$ cat src/rtl/cordic_vectoring_iter_if.sv
// Handshake bundle for the iterative vectoring CORDIC: input vector channel and
// magnitude/phase result channel, both valid/ready.
interface cordic_vectoring_iter_if #(
  parameter int M = 32
);
  logic                in_valid;
  logic                in_ready;
  logic signed [M-1:0] x_in;
  logic signed [M-1:0] y_in;
  logic                out_valid;
  logic                out_ready;
  logic signed [M-1:0] mag;
  logic signed [M-1:0] phase;

  modport master (
    output in_valid, x_in, y_in, out_ready,
    input  in_ready, out_valid, mag, phase
  );

  modport slave (
    input  in_valid, x_in, y_in, out_ready,
    output in_ready, out_valid, mag, phase
  );
endinterface

$ cat src/rtl/cordic_vectoring_iter.sv
// Iterative circular-vectoring CORDIC, one micro-rotation per clock:
// Q3.29 (x, y) -> magnitude and atan2(y, x).
module cordic_vectoring_iter #(
  parameter int M = 32,
  parameter int N = 24
) (
  input  logic                   clk,
  input  logic                   rst,
  cordic_vectoring_iter_if.slave bus
);
  localparam int W  = M + 2;
  localparam int PW = 2 * M + 2;
  localparam logic signed [M-1:0] HALF_PI = M'(32'h3243F6A9);
  // 1/K for the converged circular gain (~0.6072529), Q3.29
  localparam logic signed [M-1:0] K_INV   = M'(32'h136E9DB5);

  typedef enum logic [1:0] {IDLE, ITER, SCALE, DONE} state_t;

  state_t              state, state_nxt;
  logic [4:0]          iter;
  logic signed [W-1:0] x_acc, y_acc;
  logic signed [M-1:0] z_acc;
  logic                zero_flag;
  logic signed [M-1:0] mag_q, phase_q;

  logic signed [W-1:0]  x_ext, y_ext, x_pre, y_pre;
  logic signed [M-1:0]  z_pre;
  logic signed [W-1:0]  x_sh, y_sh, x_nxt, y_nxt;
  logic signed [M-1:0]  atan_i, z_nxt;
  logic signed [PW-1:0] prod;

  function automatic logic signed [M-1:0] atan_lut(input logic [4:0] idx);
    case (idx)
      5'd0:    return M'(32'h1921FB54);
      5'd1:    return M'(32'h0ED63383);
      5'd2:    return M'(32'h07D6DD7E);
      5'd3:    return M'(32'h03FAB753);
      5'd4:    return M'(32'h01FF55BB);
      5'd5:    return M'(32'h00FFEAAE);
      5'd6:    return M'(32'h007FFD55);
      5'd7:    return M'(32'h003FFFAB);
      5'd8:    return M'(32'h001FFFF5);
      5'd9:    return M'(32'h000FFFFF);
      // beyond i=9 atan(2^-i) rounds to exactly 2^-i
      default: return (idx <= 5'd29) ? (M'(32'd1) << (5'd29 - idx)) : '0;
    endcase
  endfunction

  function automatic logic signed [M-1:0] sat_mag(input logic signed [PW-1:0] v);
    if (v[PW-1])
      return '0;
    if (|v[PW-2:M-1])
      return {1'b0, {(M-1){1'b1}}};
    return v[M-1:0];
  endfunction

  assign x_ext = {{2{bus.x_in[M-1]}}, bus.x_in};
  assign y_ext = {{2{bus.y_in[M-1]}}, bus.y_in};

  // Fold left-half-plane vectors into the right half so the micro-rotations converge
  always_comb begin
    x_pre = x_ext;
    y_pre = y_ext;
    z_pre = '0;
    if (bus.x_in[M-1]) begin
      if (!bus.y_in[M-1]) begin
        x_pre = y_ext;
        y_pre = -x_ext;
        z_pre = HALF_PI;
      end else begin
        x_pre = -y_ext;
        y_pre = x_ext;
        z_pre = -HALF_PI;
      end
    end
  end

  always_comb begin
    x_sh   = x_acc >>> iter;
    y_sh   = y_acc >>> iter;
    atan_i = atan_lut(iter);
    if (!y_acc[W-1]) begin
      x_nxt = x_acc + y_sh;
      y_nxt = y_acc - x_sh;
      z_nxt = z_acc + atan_i;
    end else begin
      x_nxt = x_acc - y_sh;
      y_nxt = y_acc + x_sh;
      z_nxt = z_acc - atan_i;
    end
  end

  assign prod = (PW'(x_acc) * PW'(K_INV)) >>> 29;

  always_ff @(posedge clk or posedge rst) begin
    if (rst) state <= IDLE;
    else     state <= state_nxt;
  end

  always_comb begin
    state_nxt = state;
    case (state)
      IDLE:    if (bus.in_valid) state_nxt = ITER;
      ITER:    if (iter == 5'(N - 1)) state_nxt = SCALE;
      SCALE:   state_nxt = DONE;
      DONE:    if (bus.out_ready) state_nxt = IDLE;
      default: state_nxt = IDLE;
    endcase
  end

  always_ff @(posedge clk or posedge rst) begin
    if (rst) begin
      iter      <= '0;
      x_acc     <= '0;
      y_acc     <= '0;
      z_acc     <= '0;
      zero_flag <= 1'b0;
      mag_q     <= '0;
      phase_q   <= '0;
    end else begin
      case (state)
        IDLE: if (bus.in_valid) begin
          x_acc     <= x_pre;
          y_acc     <= y_pre;
          z_acc     <= z_pre;
          zero_flag <= (bus.x_in == '0) && (bus.y_in == '0);
          iter      <= '0;
        end
        ITER: begin
          x_acc <= x_nxt;
          y_acc <= y_nxt;
          z_acc <= z_nxt;
          iter  <= iter + 5'd1;
        end
        SCALE: begin
          mag_q   <= zero_flag ? '0 : sat_mag(prod);
          phase_q <= zero_flag ? '0 : z_acc;
        end
        default: ;
      endcase
    end
  end

  assign bus.in_ready  = (state == IDLE);
  assign bus.out_valid = (state == DONE);
  assign bus.mag       = mag_q;
  assign bus.phase     = phase_q;
endmodule
$ cat src/flat_wrapper.sv
// flat-port wrapper written by rule: the top's interface ports become plain ports
module cordic_vectoring_iter_flat 
#(
  parameter int M = 32,
  parameter int N = 24
)
  (clk, rst, bus_in_valid, bus_x_in, bus_y_in, bus_out_ready, bus_in_ready, bus_out_valid, bus_mag, bus_phase);
  cordic_vectoring_iter_if #(.M(M)) bus_i ();
  input  logic clk;
  input  logic rst;
  input wire logic [$bits(bus_i.in_valid)-1:0] bus_in_valid;
  input wire logic [$bits(bus_i.x_in)-1:0] bus_x_in;
  input wire logic [$bits(bus_i.y_in)-1:0] bus_y_in;
  input wire logic [$bits(bus_i.out_ready)-1:0] bus_out_ready;
  output wire logic [$bits(bus_i.in_ready)-1:0] bus_in_ready;
  output wire logic [$bits(bus_i.out_valid)-1:0] bus_out_valid;
  output wire logic [$bits(bus_i.mag)-1:0] bus_mag;
  output wire logic [$bits(bus_i.phase)-1:0] bus_phase;
  assign bus_i.in_valid = bus_in_valid;
  assign bus_i.x_in = bus_x_in;
  assign bus_i.y_in = bus_y_in;
  assign bus_i.out_ready = bus_out_ready;
  assign bus_in_ready = bus_i.in_ready;
  assign bus_out_valid = bus_i.out_valid;
  assign bus_mag = bus_i.mag;
  assign bus_phase = bus_i.phase;
  cordic_vectoring_iter #(.M(M), .N(N)) u_core (.clk(clk), .rst(rst), .bus(bus_i));
endmodule
$ cat config.mk
export PLATFORM = ihp-sg13g2
export DESIGN_NAME = cordic_vectoring_iter_flat
export DESIGN_NICKNAME = d
export VERILOG_FILES = /design/src/rtl/cordic_vectoring_iter_if.sv /design/src/rtl/cordic_vectoring_iter.sv /design/src/flat_wrapper.sv
export SDC_FILE = /design/constraint.sdc
export NUM_CORES = 2
export LEC_CHECK = 0
export BUFFER_PORTS_ARGS = -buffer_cell sg13g2_buf_2
export CAP_MARGIN = 30
export CORE_AREA = 35 35 503 506
export DETAILED_ROUTE_END_ITERATION = 8
export DIE_AREA = 0 0 538 541
export GPL_TIMING_DRIVEN = 0
export PLACE_DENSITY = 0.68
export SETUP_SLACK_MARGIN = 0.1
export SYNTH_ARGS = -nofsm -noshare
export SYNTH_HDL_FRONTEND = slang
export SYNTH_SLANG_ARGS = --single-unit
$ cat constraint.sdc
create_clock -name clk -period 11.38 [get_ports clk]
set_input_delay 1.138 -clock clk [delete_from_list [all_inputs] [get_ports clk]]
set_output_delay 1.138 -clock clk [all_outputs]
set_load 0.05 [all_outputs]
; ---- After elaboration in Yosys (flattened, before gate mapping)
; Cells that the tools add are included.
[word_totals]
reg_bits = 172
out_inout_bits = 66
wordCells = 83
[op_classes]
addsub = 10
mul = 1
order_cmp = 1
eq_ne = 16
shift = 3
mux = 34
n_reduce_logical = 10
[ops]
columns = op, count
row1 = 32-bit 2-to-1 mux, 11
row2 = 32-bit case mux with 10 select lines, 1
row3 = 34-bit 2-to-1 mux, 8
row4 = 34-bit case mux with 2 select lines, 2
row5 = 34-bit adder, 2
row6 = 32-bit negation with 34-bit output, 2
row7 = 34-bit by 5-bit >>> shifter with 34-bit output, 2
row8 = 34-bit subtractor, 2
row9 = 32-bit zero test, 2
row10 = 34-bit by 30-bit multiplier with 64-bit output (second input constant), 1
row11 = 32-bit case mux with 2 select lines, 1
row12 = 32-bit adder, 1
row13 = 1-bit by 5-bit << shifter with 32-bit output (first input constant), 1
row14 = 32-bit subtractor, 1
row15 = 5-bit by 3-bit == test with 1-bit output (second input constant), 4
row16 = 5-bit by 2-bit == test with 1-bit output (second input constant), 2
row17 = 5-bit by 4-bit == test with 1-bit output (second input constant), 2
row18 = 5-bit case mux with 2 select lines, 1
row19 = 2-bit case mux with 4 select lines, 1
row20 = 2-bit 2-to-1 mux, 3
row21 = 6-bit OR reduction, 1
row22 = 5-bit by 1-bit adder with 5-bit output (second input constant), 1
row23 = 5-bit by 1-bit == test with 1-bit output (second input constant), 1
row24 = 5-bit == test (second input constant), 1
row25 = 14 further kinds, 21

; ---- Longest topological paths before layout
[logic_depth]
word_depth = 8
depth_mapped = 48
depth_no_buf = 34

; ---- Least setup slack after synthesis
; OpenSTA, ideal clock, no wires.
[synth_timing]
path_type = reg2reg
startpoint = reg u_core.x_acc[10]
endpoint = reg u_core.mag_q[16], in the netlist u_core.bus.mag[16]
t_arrival_ns = 4.806
path_slack_ns = 6.454
path_stages_with_launch = 47
path_buffers = 12
cell_sequence = dfrbpq_1 -> buf_8 -> buf_4 -> xor2_1 -> buf_2 -> nand2_1 -> a221oi_1 -> buf_2 -> xnor2_1 -> xnor2_1 -> a221oi_1 -> buf_1 -> xnor2_1 -> xnor2_1 -> buf_2 -> xnor2_1 -> xnor2_1 -> a22oi_1 -> [11 not listed] -> a21oi_2 -> nor3_1 -> o21ai_1 -> a21oi_2 -> a21oi_2 -> o21ai_1 -> a21oi_2 -> a22oi_1 -> buf_4 -> o21ai_1 -> a21oi_2 -> nor3_2 -> mux2_1 -> nor3_2 -> nand2b_1 -> buf_8 -> buf_16 -> nand2_2
[synth_via]
elab_chain_cells = 8
word_cells_on_any_way = 11
classes_between = mul (1) / mux (9) / reduce/logical (1)
[synth_lines]
columns = item, line_no
row1 = from (decl), cordic_vectoring_iter.sv:21  ; logic signed [W-1:0] x_acc, y_acc;
row2 = from (signal assigned), cordic_vectoring_iter.sv:123  ; x_acc <= x_pre;
row3 = from (signal assigned), cordic_vectoring_iter.sv:130  ; x_acc <= x_nxt;
row4 = 34-bit by 30-bit multiplier with 64-bit output *, cordic_vectoring_iter.sv:93  ; assign prod = (PW'(x_acc) * PW'(K_INV)) >>> 29;
row5 = 6-bit OR reduction, cordic_vectoring_iter.sv:52  ; if (|v[PW-2:M-1])
row6 = 1-bit 2-to-1 mux (2 in series), cordic_vectoring_iter.sv:52
row7 = 1-bit 2-to-1 mux, cordic_vectoring_iter.sv:121  ; case (state)
row8 = 32-bit 2-to-1 mux, cordic_vectoring_iter.sv:54  ; return v[M-1:0];
row9 = 32-bit 2-to-1 mux *, cordic_vectoring_iter.sv:52
row10 = 32-bit 2-to-1 mux *, cordic_vectoring_iter.sv:136  ; mag_q <= zero_flag ? '0 : sat_mag(prod);
row11 = to (signal assigned), cordic_vectoring_iter.sv:136
row12 = to (decl), cordic_vectoring_iter.sv:24  ; logic signed [M-1:0] mag_q, phase_q;
; Mark *: on every way between the ends. The rest lies on a longest branch, timed or not. The select of a mux whose other input is x is not followed.
; A chain may end at the register's enable or synchronous reset.

; ---- Final worst setup path
[layout_timing]
startpoint = reg u_core.x_acc[33]
endpoint = reg u_core.mag_q[9], in the netlist u_core.bus.mag[9]
; Same word-level chain as after synthesis.

==> metrics.md <==
| Metric | Value |
|---|---|
| Clock root cell | buf_16 |
| CTS tree | done |
| Worst path required time | 11.56 ns |
| Die footprint | around 0.29 mm^2 |
| Worst hold margin | roughly 0.28 ns |
| Main synth FF type | dfrbpq_1 |
| Post-synthesis sequential area ratio | 0.0855 |
| RePlAce Congestion | around 0.66 |
| DRC viols | 0 |
| Setup WS post-layout | roughly 2.9 ns |
| Max-fanout violation count | 1 |
| Synth Cell Area | roughly 0.098 mm^2 |
| Routed Antenna Nets | 0 |
| Class of the worst hold path | flip-flop to flip-flop |
| Metal4 WL | ~45 mm |
| Hold Fails Final Rpt | 0 |
| CP Launch Type | flip-flop |
| Cell with the largest stage delay on the worst path | buf_1 |
| Failing checks | fanout limit |
| PostCTS Resize Cnt | 0 |
| Final Max Tran Viols | 0 |
| # rows | about 120 |
| Final WL | 339 mm |
| Vias in the first global route | just over 60000 |
| Final setup skew | approximately 0.052 ns |
| Initial antenna violation count | 1 |
| GRT overflow | 0 |
| Yosys reg bits | about 170 |
| Area delta synth->final | 6.91% |
| Largest net degree at the start of global routing | 17 |
| Core area | around 0.22 mm^2 |
| Gr usage total | 0.144 |
| Post-DR vias/cell | around 7.2 |
| CTS Sinks | 171 |
| Ratio of cells with drive above 1 in the final layout | 0.0802 |
| Pre-CTS setup slack | ~2.8 ns |
| Unrepaired setup endpoints after global routing | no |
| Die H | 541 um |
| Finished Layout Cells | just over 9000 |
| Total negative slack | 0 ns |
| Final #Nets | between 9000 and 10000 |
| Critical Path Max Stage Delay | between 0.3 and 0.4 ns |
| Arrival time worst endpoint | roughly 8.7 ns |
| Setup Viol. Count Final | 0 |
| Initial DRC count | between 6000 and 7000 |
| Worst setup path class | flip-flop to flip-flop |
| Part of the cycle the worst path needs | 0.745 |
| Post-detail-place hpwl | between 200 and 300 mm |
| Fill cells | 13701 |
| CTS Buf Count | about 50 |
| DR WL/cell | 36.4 um |
| Global-route wire length before repair | about 480 mm |
| Total number of vias | between 60000 and 70000 |
| Pre-Repair DR Iteration Count | 5 |
| IO Pins | 134 |
| Most common cell after layout, fill and taps aside | buf_1 |
| Yosys warns | 1 |
| Postcts setup bufs | 0 |
| Die extent in x | ~540 um |
| Metal2 Wirelength | around 130 mm |
| Post-synthesis net count | about 8700 |
| Latest clock arrival within the worst-skew pair | approximately 0.34 ns |
| Initial Utilization | 0.451 |
| Port buffer count | roughly 110 |
| Rel. slew slack | 0.702 |
| Cells after DPL | between 9000 and 10000 |
| Worst-path clk slew | around 0.030 ns |
| Synth unique cells | 40 |
| Period minus WS final | between 8 and 9 ns |
| Tapcells | 0 |
| H-tree depth | 5 |
| Outcome | finished, violations left |
| Worst path most repeated cell | buf_1 |
| Setup crit end kind | flip-flop |
| Slew at the pin closest to its max-slew limit | ~0.75 ns |
| Mapped Avg Cell Area | 11.3 um^2 |
| Maximum fanout along the worst path | 8 |
| Max Buffers Root-to-Sink | 3 |
| Syn Inst Count | 8667 |
| Max-cap violation count | 0 |
| Most frequent cells in the layout | buf_1 (1234), xnor2_1 (1064), o21ai_1 (939), nor2_1 (784), nand2_1 (719) |
| CTS Hold Buffers Added | 0 |
| Highest clock rate | 118 MHz |
| Metal3 wire length | 150 mm |
-- sequential cells by signal (all words and copies together) (netlist names) --
signal / cells
u_core.zero_flag: 1
u_core.state: 2
u_core.z_acc: 32
u_core.bus.mag: 31
u_core.x_acc: 34
u_core.y_acc: 34
u_core.bus.phase: 32
u_core.iter: 5
-- kinds of logic (layout without fill, tap and decap cells) --
family	after synthesis	count (layout)	synth area share
muxes	285	285	0.0687
xor gates and xnor gates	1396	1396	0.207
DFF	171	171	0.0855
buffers and inverters	1544	2195	0.143
other	1	3	0.0000741
AOI/OAI and AO/OA	2365	2365	0.246
and+or+nand+nor	2905	2905	0.251
-- cell usage after synthesis (133+ instances only) --
cell	count	area share
nor2b_1	133	0.012
inv_1	271	0.015
xor2_1	332	0.049
a21oi_1	673	0.062
a221oi_1	180	0.027
xnor2_1	1064	0.16
buf_1	750	0.056
and2_1	183	0.017
o21ai_1	939	0.087
mux2_1	207	0.038
a21o_1	281	0.036
dfrbpq_1	171	0.085
nand2_1	719	0.053
a22oi_1	267	0.030
nand2b_1	195	0.018
nor2_1	784	0.058
buf_2	281	0.026
buf_4	134	0.020
nor3_1	227	0.021
nand3_1	252	0.023
-- final timing paths --
| path | end | slack, ns | cells past startpoint | from |
|---|---|---|---|---|
| worst max-delay path | u_core.bus.mag[9] | 2.90 | 38 | u_core.x_acc[33] |
| worst min register to register | u_core.bus.mag[30] | 0.28 | 2 | u_core.bus.mag[30] |
| max in group asynchronous | u_core.bus.phase[11] | 9.07 | 6 | rst |
| min in group asynchronous | u_core.x_acc[19] | 1.54 | 3 | rst |
| worst max register to register | u_core.bus.mag[9] | 2.90 | 38 | u_core.x_acc[33] |
| worst min-delay path | u_core.bus.mag[30] | 0.28 | 2 | u_core.bus.mag[30] |
-- critical path: cells and delay by family (launching register included) --
kind / cells / cell delay [ns]
AND/OR/NAND/NOR: 4 / 0.49
XOR/XNOR: 3 / 0.45
flip-flops: 1 / 0.16
buffers and inverters: 28 / 6.79
multiplexers: 1 / 0.18
AO/OA/AOI/OAI: 2 / 0.24
-- layer usage --
metal | vias up | track usage | part of all wire
Metal1 | 30533 | - | -
Metal2 | 30854 | 0.308 | 0.39
Metal3 | 4958 | 0.237 | 0.44
Metal4 | 562 | 0.0258 | 0.13
Metal5 | - | 0.0128 | 0.034
-- area by class of cell --
| cell class | instances | area [um^2] | share of cell area |
|---|---|---|---|
| buffer | 1264 | 12400 | 0.119 |
| clock inverter | 11 | 59.9 | 0.000571 |
| tie | 1 | 7.26 | 0.0000693 |
| clock buffer | 49 | 2220 | 0.0212 |
| antenna | 2 | 10.9 | 0.000104 |
| timing repair buffer | 591 | 4480 | 0.0428 |
| sequential | 171 | 8380 | 0.0799 |
| multi-input combinational | 6951 | 75600 | 0.722 |
| inverter | 280 | 1540 | 0.0147 |
-- through the flow --
stage / utilization / cell area [um^2]
5_1_grt: 0.482 / 105000
2_1_floorplan: - / 98000
6_report: 0.482 / 105000
3_5_place_dp: 0.472 / 102000
3_3_place_gp: 0.455 / 99000
4_1_cts: 0.482 / 105000
Power is not shown: default switching activity piles up to over one toggle a cycle in this logic, so the estimate is an artifact.
